<file path="src/rtl/io_port_unit_pkg.sv">
// Shared types for io_port_unit: access FSM states, address regions and
// the address-map decode used by the top level.
package io_port_pkg;

  typedef enum logic [1:0] {
    IDLE,
    ACK,
    WAIT_DROP
  } state_e;

  typedef enum logic [1:0] {
    RAM,
    IO,
    EDGE,
    UNMAPPED
  } region_e;

  // The IO window is wide enough for whichever pin bank is larger.
  function automatic int unsigned io_span(input int unsigned in_size,
                                          input int unsigned out_size);
    return (in_size > out_size) ? in_size : out_size;
  endfunction

  // Map an address onto RAM / IO / EDGE / UNMAPPED.
  function automatic region_e decode_region(input int unsigned addr,
                                            input int unsigned ram_size,
                                            input int unsigned in_size,
                                            input int unsigned out_size);
    int unsigned edge_base;
    edge_base = ram_size + io_span(in_size, out_size);
    if (addr < ram_size)                  return RAM;
    else if (addr < edge_base)            return IO;
    else if (addr < edge_base + in_size)  return EDGE;
    else                                  return UNMAPPED;
  endfunction

endpackage

</file>
<file path="src/rtl/io_port_unit_if.sv">
// Four-phase access bus of io_port_unit.
//   req/write/address/data_in : requester -> unit, held stable while req=1
//   ack/data_out              : unit -> requester, one-cycle completion pulse
interface io_port_unit_if #(
  parameter int unsigned ADDR_WIDTH = 8
);
  logic                  req;
  logic                  ack;
  logic                  write;
  logic [ADDR_WIDTH-1:0] address;
  logic                  data_in;
  logic                  data_out;

  modport master (output req, write, address, data_in, input ack, data_out);
  modport slave  (input req, write, address, data_in, output ack, data_out);
endinterface

</file>
<file path="src/rtl/io_port_unit_sync_chain.sv">
// Per-pin multi-flop synchronizer bank.
//   clk, reset : clock and asynchronous active-low reset (all stages clear)
//   d          : asynchronous inputs
//   q          : synchronized outputs, STAGES cycles behind d
module sync_chain #(
  parameter int unsigned WIDTH  = 16,
  parameter int unsigned STAGES = 2
) (
  input  logic             clk,
  input  logic             reset,
  input  logic [WIDTH-1:0] d,
  output logic [WIDTH-1:0] q
);

  logic [WIDTH-1:0] stage [STAGES];

  // Shift register per pin; stage 0 is the metastability catcher.
  always_ff @(posedge clk or negedge reset) begin
    if (!reset) begin
      for (int i = 0; i < int'(STAGES); i++) stage[i] <= '0;
    end else begin
      stage[0] <= d;
      for (int i = 1; i < int'(STAGES); i++) stage[i] <= stage[i-1];
    end
  end

  assign q = stage[STAGES-1];

endmodule

</file>
<file path="src/rtl/io_port_unit.sv">
// Bit-addressed IO port unit: 1-bit scratch RAM, synchronized input pins,
// output latches and sticky rising-edge flags behind a four-phase bus.
//   clk, reset  : clock and asynchronous active-low reset
//   bus         : io_port_unit_if slave (req/ack/write/address/data_in/data_out)
//   input_pins  : asynchronous external inputs
//   output_pins : output latches, straight from flops
module io_port_unit
  import io_port_pkg::*;
#(
  parameter int unsigned ADDR_WIDTH  = 8,
  parameter int unsigned RAM_SIZE    = 64,
  parameter int unsigned INPUT_SIZE  = 16,
  parameter int unsigned OUTPUT_SIZE = 16,
  parameter int unsigned SYNC_STAGES = 2
) (
  input  logic                   clk,
  input  logic                   reset,
  io_port_unit_if.slave          bus,
  input  logic [INPUT_SIZE-1:0]  input_pins,
  output logic [OUTPUT_SIZE-1:0] output_pins
);

  localparam int unsigned IO_SPAN   = io_span(INPUT_SIZE, OUTPUT_SIZE);
  localparam int unsigned EDGE_BASE = RAM_SIZE + IO_SPAN;
  localparam int unsigned RAM_AW    = (RAM_SIZE > 1)    ? $clog2(RAM_SIZE)    : 1;
  localparam int unsigned IN_AW     = (INPUT_SIZE > 1)  ? $clog2(INPUT_SIZE)  : 1;
  localparam int unsigned OUT_AW    = (OUTPUT_SIZE > 1) ? $clog2(OUTPUT_SIZE) : 1;

  if (64'(EDGE_BASE) + 64'(INPUT_SIZE) > (64'd1 << ADDR_WIDTH)) begin : g_bad_map
    $error("io_port_unit: address map does not fit in ADDR_WIDTH");
  end
  if (SYNC_STAGES < 2 || SYNC_STAGES > 4) begin : g_bad_sync
    $error("io_port_unit: SYNC_STAGES must be 2..4");
  end

  state_e                  state, state_next;
  logic                    accept;
  region_e                 region;
  logic [ADDR_WIDTH-1:0]   offset;
  logic                    read_bit;
  logic [RAM_SIZE-1:0]     ram;
  logic [INPUT_SIZE-1:0]   synced, synced_d, flags, edge_clr;

  sync_chain #(
    .WIDTH  (INPUT_SIZE),
    .STAGES (SYNC_STAGES)
  ) u_sync (
    .clk   (clk),
    .reset (reset),
    .d     (input_pins),
    .q     (synced)
  );

  // Address decode and read-data select.
  always_comb begin
    region   = decode_region(32'(bus.address), RAM_SIZE, INPUT_SIZE, OUTPUT_SIZE);
    offset   = bus.address;
    read_bit = 1'b0;
    case (region)
      RAM: read_bit = ram[RAM_AW'(bus.address)];
      IO: begin
        offset = bus.address - ADDR_WIDTH'(RAM_SIZE);
        if (32'(offset) < INPUT_SIZE) read_bit = synced[IN_AW'(offset)];
      end
      EDGE: begin
        offset   = bus.address - ADDR_WIDTH'(EDGE_BASE);
        read_bit = flags[IN_AW'(offset)];
      end
      default: ;
    endcase
  end

  // Access FSM; an access is accepted only on the IDLE->ACK transition.
  always_comb begin
    state_next = state;
    accept     = 1'b0;
    case (state)
      IDLE: begin
        if (bus.req) begin
          state_next = ACK;
          accept     = 1'b1;
        end
      end
      ACK:       state_next = bus.req ? WAIT_DROP : IDLE;
      WAIT_DROP: if (!bus.req) state_next = IDLE;
      default:   state_next = IDLE;
    endcase
  end

  // Any accepted access to an EDGE address (read or write) clears its flag.
  always_comb begin
    edge_clr = '0;
    if (accept && region == EDGE) edge_clr[IN_AW'(offset)] = 1'b1;
  end

  // FSM state, ack pulse and captured read data.
  always_ff @(posedge clk or negedge reset) begin
    if (!reset) begin
      state        <= IDLE;
      bus.ack      <= 1'b0;
      bus.data_out <= 1'b0;
    end else begin
      state        <= state_next;
      bus.ack      <= (state_next == ACK);
      bus.data_out <= (accept && !bus.write) ? read_bit : 1'b0;
    end
  end

  // Write commit into RAM and output latches.
  always_ff @(posedge clk or negedge reset) begin
    if (!reset) begin
      ram         <= '0;
      output_pins <= '0;
    end else if (accept && bus.write) begin
      case (region)
        RAM: ram[RAM_AW'(bus.address)] <= bus.data_in;
        IO:  if (32'(offset) < OUTPUT_SIZE) output_pins[OUT_AW'(offset)] <= bus.data_in;
        default: ;
      endcase
    end
  end

  // Sticky rising-edge flags; a same-cycle set beats a clear.
  always_ff @(posedge clk or negedge reset) begin
    if (!reset) begin
      synced_d <= '0;
      flags    <= '0;
    end else begin
      synced_d <= synced;
      flags    <= (flags & ~edge_clr) | (synced & ~synced_d);
    end
  end

endmodule

</file>
<file path="src/flat_wrapper.sv">
// flat-port wrapper written by rule: the top's interface ports become plain ports
module io_port_unit_flat import io_port_pkg::*;
#(
  parameter int unsigned ADDR_WIDTH  = 8,
  parameter int unsigned RAM_SIZE    = 64,
  parameter int unsigned INPUT_SIZE  = 16,
  parameter int unsigned OUTPUT_SIZE = 16,
  parameter int unsigned SYNC_STAGES = 2
)
  (clk, reset, input_pins, output_pins, bus_req, bus_write, bus_address, bus_data_in, bus_ack, bus_data_out);
  io_port_unit_if #(.ADDR_WIDTH(ADDR_WIDTH)) bus_i ();
  input  logic clk;
  input  logic reset;
  input  logic [INPUT_SIZE-1:0] input_pins;
  output logic [OUTPUT_SIZE-1:0] output_pins;
  input wire logic [$bits(bus_i.req)-1:0] bus_req;
  input wire logic [$bits(bus_i.write)-1:0] bus_write;
  input wire logic [$bits(bus_i.address)-1:0] bus_address;
  input wire logic [$bits(bus_i.data_in)-1:0] bus_data_in;
  output wire logic [$bits(bus_i.ack)-1:0] bus_ack;
  output wire logic [$bits(bus_i.data_out)-1:0] bus_data_out;
  assign bus_i.req = bus_req;
  assign bus_i.write = bus_write;
  assign bus_i.address = bus_address;
  assign bus_i.data_in = bus_data_in;
  assign bus_ack = bus_i.ack;
  assign bus_data_out = bus_i.data_out;
  io_port_unit #(.ADDR_WIDTH(ADDR_WIDTH), .RAM_SIZE(RAM_SIZE), .INPUT_SIZE(INPUT_SIZE), .OUTPUT_SIZE(OUTPUT_SIZE), .SYNC_STAGES(SYNC_STAGES)) u_core (.clk(clk), .reset(reset), .bus(bus_i), .input_pins(input_pins), .output_pins(output_pins));
endmodule
</file>
<file path="config.mk">
export PLATFORM = asap7
export DESIGN_NAME = io_port_unit_flat
export DESIGN_NICKNAME = d
export VERILOG_FILES = /design/src/rtl/io_port_unit_pkg.sv /design/src/rtl/io_port_unit_if.sv /design/src/rtl/io_port_unit_sync_chain.sv /design/src/rtl/io_port_unit.sv /design/src/flat_wrapper.sv
export SDC_FILE = /design/constraint.sdc
export NUM_CORES = 1
export LEC_CHECK = 0
export BUFFER_PORTS_ARGS = -buffer_cell BUFx2_ASAP7_75t_R
export CAP_MARGIN = 10
export CORE_MARGIN = 1.5
export CORE_UTILIZATION = 62
export CORNER = WC
export DETAILED_ROUTE_END_ITERATION = 16
export PLACE_DENSITY = 0.83
export SLEW_MARGIN = 20
export SYNTH_ARGS = -nofsm -noshare
export SYNTH_HDL_FRONTEND = slang
export SYNTH_SLANG_ARGS = --single-unit
export TNS_END_PERCENT = 5
</file>
<file path="constraint.sdc">
# times in ps, capacitances in fF
create_clock -name clk -period 760 [get_ports clk]
set_input_delay 114 -clock clk [delete_from_list [all_inputs] [get_ports clk]]
set_output_delay 114 -clock clk [all_outputs]
set_load 0.5 [all_outputs]
</file>
==> impl_metrics.yaml, run 1 <==
run_status:
  status: "finished clean"
logic_synthesis:
  postSynth.asyncResetShare: 1.00
  synth_common_cells: "147 x DFFASRHQNx1, 91 x AND3x1, 91 x INVx1, 91 x NAND2x1, 72 x AO21x1"
  yosysSeqAreaShare: 0.521
  synth_cells: 740
  yosysMostFrequentCell: "DFFASRHQNx1"
  ys_top_cells_by_area: "DFFASRHQNx1 52%, AND3x1 7.4%, NAND2x1 7.4%"
  synth_top_area_frac: 0.521
  ys.warnings.count: 1
  synthesis.area_um2: 107
  syn_avg_cell_area_um2: 0.145
  synth_top_area_cell: "DFFASRHQNx1"
  synth-seq-cells: 147
  ys.flop_type: "DFFASRHQNx1"
  ys_types: 29
sta:
  final-max-slew-violation-count: 0
  rsz0062_at_grt: "no"
  fmax_ghz: 2.00
  slew_headroom: 0.277
  skew_ps: 11.1
  post-route-period-util: 0.658
  setup_ws_ps: 260
  period_needed_ps: 500
  finalSetupTns_ps: 0
  tightestPinTransition_ps: 231
  hold_viol_final: 0
  finalSetupViolCount: 0
floorplan:
  fp.dieW_um: 16.1
  initial_utilization: 0.631
  die_h_um: 16.1
  num_io_pins: 47
  core-area_um2: 169
  die_area_um2: 260
  rows: 48
worst_setup_path:
  max_stage_delay_ps: 98
  crit_fanout: 16
  critical_path.top_delay_family: "simple AND/OR/NAND/NOR gates"
  start_kind: "flip-flop"
  criticalPathCategory: "flip-flop to flip-flop"
  crit_top_cell: "AND3x1"
  crit_chain: "AND3x1 -> AND3x1 -> BUFx4f -> BUFx2 -> AND3x1 -> NAND2x1 -> OAI21x1"
  crit_required_ps: 850
  timing.critical_path.buf_inv: 2
  cp_slowest_cell: "DFFASRHQNx1"
  end_kind: "flip-flop"
  timing.critical_path.arrival_ps: 590
placed_design:
  port_buffers: 46
  pre_cts_ws_ps: 169
  place.gp.congestion: 0.566
  dp_hpwl_um: 1430
finish:
  drive_above_1_share: 0.214
  fin_nets: 958
  syn_to_final_growth_pct: 17.7
  n_fill_cell: 782
  diodes: 0
grt:
  grt_pass1_wl_um: 3460
  grtUsageTotal: 0.101
  grt_overflow: 0
  grt_pass1_vias: 6837
  grt_start_max_net_pins: 76
drt:
  ant_nets: 0
  first_pass_iters: 4
  avgRoutedWirePerCell_um: 2.05
  drt_wl_total_um: 2130
  routed_via_density: 7.27
  vias: 7548
  drt_iter0_markers: 209
  route.detailed.drc: 0
clocking:
  clk_pin_slew_ps: 30
  clockBufferDepth: 2
  cts_buffers: 17
  postCtsSetupRepairBufs: 0
  cts_sinks: 147
  cts_tree: "done"
  htree_levels: 4
  clock_latency_ps: 129
  cts_root_buf: "BUFx4"
pwr:
  power_density_nw_per_um2: 3000
  static-leakage-power_uw: 1.17
  peakVddDrop_v: 0.00186
worst_hold_path:
  hp-class: "input port to flip-flop"
job:
  cap_violations: 0
cells by family (layout without fill, tap and decap cells):
| logic type | count (synthesis) | in the layout | share of synthesized area |
|---|---|---|---|
| other | 1 | 147 | 0.000409 |
| buffers and inverters | 141 | 197 | 0.0748 |
| AOI/OAI and AO/OA | 170 | 170 | 0.167 |
| DFF | 147 | 147 | 0.521 |
| and+or+nand+nor | 280 | 280 | 0.235 |
| xor gates and xnor gates | 1 | 1 | 0.00150 |
metrics by stage:
step           hold slack [ps]  std cells  power (uW)  utilization  area (um^2)
3_3_place_gp              67.2        987         196        0.687          116
5_1_grt                   1.34       1038         388        0.743          126
3_5_place_dp              67.7        987         196        0.687          116
4_1_cts                   1.77       1035         377        0.741          126
6_report                  9.20       1038         378        0.743          126
2_1_floorplan             67.2        886         188            -          113
routing by layer:
layer / wire [um] / global-route usage
M7: 0 / 0
M6: 0 / 0
M5: 45 / 0.0212
M4: 276 / 0.0272
M3: 1150 / 0.218
M2: 657 / 0.223
sequential cells by signal, summed over array words and instances (netlist names):
| register | cells |
|---|---|
| u_core.u_sync.stage | 16 |
| u_core.output_pins | 16 |
| u_core.flags | 16 |
| u_core.state | 2 |
| u_core.ram | 64 |
| u_core.synced_d | 16 |
| u_core.u_sync.q | 16 |
| u_core.bus.data_out | 1 |
timing repair:
item                                   in CTS  in global routing
hold buffers                               16                  1
endpoints found under the hold margin      16                  4
gates resized for setup                     0                  0
layout make-up:
type / count / area (um^2) / share of cell area
clock buffer: 17 / 3.37 / 0.0268
clock inverter: 15 / 4.67 / 0.0371
inverter: 92 / 4.04 / 0.0321
multi-input combinational: 451 / 43.2 / 0.343
sequential: 147 / 55.7 / 0.443
tap: 96 / 2.80 / 0.0222
tie: 147 / 6.43 / 0.0511
timing repair buffer: 73 / 5.67 / 0.0451
worst paths after layout:
| check | from | endpoint | slack (ps) | cells past startpoint |
|---|---|---|---|---|
| max in group asynchronous | reset | u_core.flags[4] | 557 | 3 |
| max reg2reg | u_core.state[0] | u_core.ram[14] | 260 | 7 |
| min | input_pins[9] | u_core.u_sync.stage[25] | 9 | 2 |
| max | u_core.state[0] | u_core.ram[14] | 260 | 7 |
| min reg2reg | u_core.u_sync.stage[30] | u_core.u_sync.q[14] | 61 | 1 |
| min in group asynchronous | reset | u_core.ram[59] | 21 | 2 |
report_power, final:
| part | leakage [uW] | total, uW | internal, uW | switching, uW |
|---|---|---|---|---|
| sequential | 0.384 | 152 | 148 | 3.96 |
| clock | 0.112 | 183 | 88.9 | 93.5 |
| combinational | 0.674 | 42.6 | 15.4 | 26.5 |
| total | 1.17 | 378 | 252 | 124 |
layout by cell type (no fill, tap or decap), drive strengths merged, types with 34 or more instances in the layout:
cell type  instances
AOI21             41
NOR2              34
INV               94
TIEHI            147
OA211             38
NAND2             91
DFFASRHQN        147
AND3              91
AO21              72
BUF               90
(Power assumes the default switching activity.)
==> inputs of run 2 (changes only) <==
- CORE_UTILIZATION: 62 -> 61
- PLACE_DENSITY: 0.83 -> 0.82
- clock period: 760 -> 510 ps (I/O delays scaled with it)
==> run 2 against run 1 <==
Net effect:
- critical path depth shrank 2
- global-route usage rose by 0.55 points
- flip-flop and latch count unchanged
- largest power group unchanged
- clock skew down 2.3 ps
- core utilization is 1.0 points higher
- via count increased by 2.7%
- highest routed layer unchanged
- critical path type unchanged
- combinational power is 65% higher
- sequential share of layout area fell by 0.95 points
- total power increased by 47%
==> impl_metrics.yaml, run 2 (synthesis results as in run 1) <==
run_status:
  status: "finished clean"
clocking:
  clock_latency_ps: 126
  cts_buffers: 17
  ctsHoldBuffers: 47
  cts_tree: "done"
  cts_resized: 0
  clockBufferDepth: 2
  cts_sinks: 147
  cts_root_buf: "BUFx4"
  postCtsSetupRepairBufs: 0
  clk_pin_slew_ps: 26
  htree_levels: 4
worst_setup_path:
  start_kind: "flip-flop"
  end_kind: "flip-flop"
  timing.critical_path.arrival_ps: 558
  crit_required_ps: 603
  criticalPathCategory: "flip-flop to flip-flop"
  crit_fanout: 14
floorplan:
  core-area_um2: 171
  num_io_pins: 47
  die_area_um2: 264
  rows: 48
  initial_utilization: 0.626
  fp.dieW_um: 16.2
  die_h_um: 16.2
worst_hold_path:
  hp-class: "input port to asynchronous set/reset pin"
sta:
  finalSetupTns_ps: 0
  hold_viol_final: 0
  rsz0062_at_grt: "no"
  final-max-slew-violation-count: 0
  slew_headroom: 0.426
  whs_ps: 2.61
  skew_ps: 8.77
  fmax_ghz: 2.15
  tightestPinTransition_ps: 184
  finalSetupViolCount: 0
  post-route-period-util: 0.911
  period_needed_ps: 465
job:
  cap_violations: 0
drt:
  ant_nets: 0
  vias: 7755
  route.detailed.drc: 0
  routed_via_density: 7.15
  drt_wl_total_um: 2280
  first_pass_iters: 4
  drt_iter0_markers: 338
  avgRoutedWirePerCell_um: 2.10
placed_design:
  port_buffers: 46
  place.gp.congestion: 0.595
  dpl_cell_area_um2: 118
  dp_hpwl_um: 1530
finish:
  regMostFlops: "u_core.ram"
  fin_nets: 1004
  final_cell_mix: "147 x DFFASRHQNx1, 147 x TIEHIx1, 101 x BUFx2"
  final_area_um2: 129
  largest_register_ffs: 64
  diodes: 0
  drive_above_1_share: 0.251
  syn_to_final_growth_pct: 20.3
  n_fill_cell: 766
grt:
  grt_overflow: 0
  grt_start_max_net_pins: 87
  grt_pass1_vias: 7068
  grt_pass1_wl_um: 3590
  grtUsageTotal: 0.106
pwr:
  peakVddDrop_v: 0.00251
  power_density_nw_per_um2: 4300
  static-leakage-power_uw: 1.23
[run 2: changes by cell type in the layout (fill, tap and decap cells not counted), sizes merged]
cell	previous run	this run
CKINVDC	13	7
BUF	90	138
INV	94	98
[run 2: worst max-delay path: stages, from the launching register on]
cell         delay (ps)
DFFASRHQNx1          98
AND3x1               52
AND3x1              114
BUFx2                79
AND3x1               52
AO21x1               36
[run 2: worst paths after layout]
check                                        startpoint                 endpoint  slack, ps  cells past startpoint
worst max-delay path                    u_core.state[0]           u_core.ram[32]         45                      5
worst min-delay path                              reset           u_core.ram[25]          3                      3
worst max register to register          u_core.state[0]           u_core.ram[32]         45                      5
worst min register to register  u_core.u_sync.stage[20]       u_core.u_sync.q[4]         63                      1
max in group asynchronous                         reset          u_core.flags[4]        294                      5
min in group clk                         input_pins[15]  u_core.u_sync.stage[31]          7                      3
[run 2: metrics by stage]
step / total power [uW] / util / setup slack (ps) / cells
global route: 567 / 0.753 / 36.7 / 1084
detailed placement: 295 / 0.691 / 46.4 / 1002
floorplan: 279 / - / 97.0 / 886
finish: 554 / 0.753 / 45.3 / 1084
CTS: 552 / 0.750 / 50.9 / 1081
global placement: 294 / 0.691 / 49.1 / 1002
[run 2: area by class of cell]
cell class	instances	area [um^2]	area share
clock buffers	19	3.65	0.0283
clock inverters	13	3.03	0.0236
inverters	92	4.04	0.0314
multi-input cells	451	43.2	0.336
flip-flops and latches	147	55.7	0.433
well taps	96	2.80	0.0218
tie cells	147	6.43	0.0500
repair buffers	119	9.80	0.0762
[run 2: power by group]
group,internal (uW),switching [uW]
Combinational,27.8,41.6
Clock,132,124
Sequential,221,5.97
[run 2: layer usage]
metal	track usage	wire (um)	vias to the layer above	part of all wire
M6	0	0	0	0
M5	0.0266	68	0	0.030
M2	0.231	709	4252	0.31
M1	-	-	2787	-
M7	0	0	-	0
M3	0.228	1230	636	0.54
M4	0.0307	276	80	0.12
==> inputs of run 3 (changes only) <==
- ABC_AREA: default -> 1
- ABC_CLOCK_PERIOD_IN_PS: default -> 510
- SKIP_LAST_GASP: default -> 1
==> run 3 against run 2 <==
Net effect:
- combinational power shrank 11%
- first-iteration DRC count down 44%
- register-to-register slack improved by 14 ps
- synthesized cell count up 9.6%
- non-clock buffer count fell by 1
- fmax up 3.0%
- clock skew rose by 4.9 ps
- setup slack better by 14 ps
- design area is 6.0% higher
- core utilization fell by 1.4 points
- largest power group unchanged
==> impl_metrics.yaml, run 3 <==
run_status:
  status: "finished clean"
clocking:
  cts_sinks: 147
  clock_latency_ps: 131
  clk_pin_slew_ps: 28
  cts_root_buf: "BUFx4"
  clockBufferDepth: 2
  htree_levels: 4
  cts_tree: "done"
  cts_buffers: 17
  cts_resized: 0
sta:
  hold_viol_final: 0
  whs_ps: 13.0
  rsz0062_at_grt: "no"
  tightestPinTransition_ps: 234
  fmax_ghz: 2.22
  post-route-period-util: 0.884
  finalSetupTns_ps: 0
  skew_ps: 13.7
  final-max-slew-violation-count: 0
  finalSetupViolCount: 0
  setup_ws_ps: 59.0
  slew_headroom: 0.269
  period_needed_ps: 451
drt:
  ant_nets: 0
  drt_iter0_markers: 189
  routed_via_density: 6.39
  vias: 7504
  route.detailed.drc: 0
  first_pass_iters: 4
  drt_wl_total_um: 2220
  avgRoutedWirePerCell_um: 1.89
logic_synthesis:
  synth_common_cells: "172 x NAND2x1, 147 x DFFASRHQNx1, 141 x INVx1"
  yosysMostFrequentCell: "NAND2x1"
  ys_types: 27
  yosysSeqAreaShare: 0.488
  ys_top_cells_by_area: "DFFASRHQNx1 49%, NAND2x1 13%, NOR2x1 6.8%"
  synth_top_area_frac: 0.488
  synth_cells: 811
  ys.flop_type: "DFFASRHQNx1"
  synth-seq-cells: 147
  ys.warnings.count: 1
  postSynth.asyncResetShare: 1.00
  synthesis.area_um2: 114
  syn_avg_cell_area_um2: 0.141
  synth_top_area_cell: "DFFASRHQNx1"
worst_setup_path:
  criticalPathCategory: "flip-flop to flip-flop"
  reg2reg_setup_slack_ps: 59
  timing.critical_path.arrival_ps: 543
  crit_required_ps: 602
  start_kind: "flip-flop"
  end_kind: "flip-flop"
  crit_fanout: 16
grt:
  grt_overflow: 0
  grt_pass1_wl_um: 3560
  grtUsageTotal: 0.0986
  grt_start_max_net_pins: 83
  grt_pass1_vias: 7138
finish:
  final_area_um2: 136
  final_cell_count_no_fill: 1175
  diodes: 0
  syn_to_final_growth_pct: 19.4
  regMostFlops: "u_core.ram"
  final_common_cell: "NAND2x1"
  fin_nets: 1091
  final_cell_mix: "172 x NAND2x1, 147 x DFFASRHQNx1, 147 x TIEHIx1"
  drive_above_1_share: 0.232
  largest_register_ffs: 64
floorplan:
  rows: 50
  core-area_um2: 184
  die_area_um2: 278
  initial_utilization: 0.619
  die_h_um: 16.7
  num_io_pins: 47
  fp.dieW_um: 16.7
placed_design:
  port_buffers: 46
  place.gp.congestion: 0.562
  dp_hpwl_um: 1490
  pre_cts_ws_ps: 39.3
  dpl_cell_area_um2: 125
  placed_cells: 1090
pwr:
  peakVddDrop_v: 0.00199
  static-leakage-power_uw: 1.37
  power_density_nw_per_um2: 3860
job:
  cap_violations: 0
worst_hold_path:
  hp-class: "input port to asynchronous set/reset pin"
run 3: cell count changes after synthesis, sizes merged, moves of 8 or more:
cell | previous run | this run
AND3 | 91 | 19
AND4 | 8 | 0
AO21 | 72 | 88
AO22 | 0 | 16
AOI22 | 0 | 16
BUF | 49 | 32
INV | 92 | 145
NAND2 | 91 | 172
NOR2 | 34 | 91
OA211 | 38 | 0
OAI21 | 2 | 21
OR2 | 22 | 0
run 3: power breakdown:
group / total (uW) / leakage (uW) / switching, uW / internal [uW]
clock: 273 / 0.113 / 141 / 132
sequential: 190 / 0.320 / 2.48 / 187
combinational: 62.7 / 0.937 / 43.0 / 18.8
total: 526 / 1.37 / 186 / 339
run 3: final timing paths:
| kind | from | endpoint | cells after the start |
|---|---|---|---|
| worst max-delay path | u_core.state[0] | u_core.ram[14] | 8 |
| worst min-delay path | reset | u_core.output_pins[3] | 3 |
| worst max register to register | u_core.state[0] | u_core.ram[14] | 8 |
| worst min register to register | u_core.u_sync.stage[23] | u_core.u_sync.q[7] | 1 |
| max in group asynchronous | reset | u_core.ram[39] | 4 |
| min in group clk | input_pins[15] | u_core.u_sync.stage[31] | 4 |
run 3: cell families (layout without fill, tap and decap cells):
group           after synthesis  count (layout)  share of synthesized area
simple gates                310             310                      0.255
buf+inv                     177             295                     0.0869
compound gates              176             176                      0.170
flops                       147             147                      0.488
other cells                   1             147                   0.000383
run 3: metrics by stage:
stage | total power (uW) | utilization
6_report | 526 | 0.739
2_1_floorplan | 238 | -
4_1_cts | 525 | 0.738
3_5_place_dp | 251 | 0.680
3_3_place_gp | 250 | 0.680
5_1_grt | 540 | 0.739
run 3: routing by layer:
layer | routed length [um] | share of wire | GRT usage
M2 | 758 | 0.34 | 0.222
M3 | 1180 | 0.53 | 0.212
M4 | 237 | 0.11 | 0.0272
M5 | 45 | 0.020 | 0.0184
M6 | 0 | 0 | 0
M7 | 0 | 0 | 0
run 3: area by class of cell:
type                            instances  area [um^2]
Clock buffer                           17         3.37
Clock inverter                         15         3.69
Fill cell                             890         48.1
Inverter                              145         6.55
Multi-Input combinational cell        486         48.5
Sequential cell                       147         55.7
Tap cell                              100         2.92
Tie cell                              147         6.43
Timing Repair Buffer                  118         9.14
run 3: critical path, cell delays in order (launching register included):
cell and delay, ps:
DFFASRHQNx1 108, INVx4 19, OR3x2 66, INVx4 18, AND2x4 55, AND3x2 71, NAND2x1 25, NOR2x1 20
AO21x1 28
run 3: timing repair:
item | 4_1_cts | 5_1_grt
setup buffers | 0 | 0
hold endpoints to repair | 96 | 19
hold buffers | 49 | 4
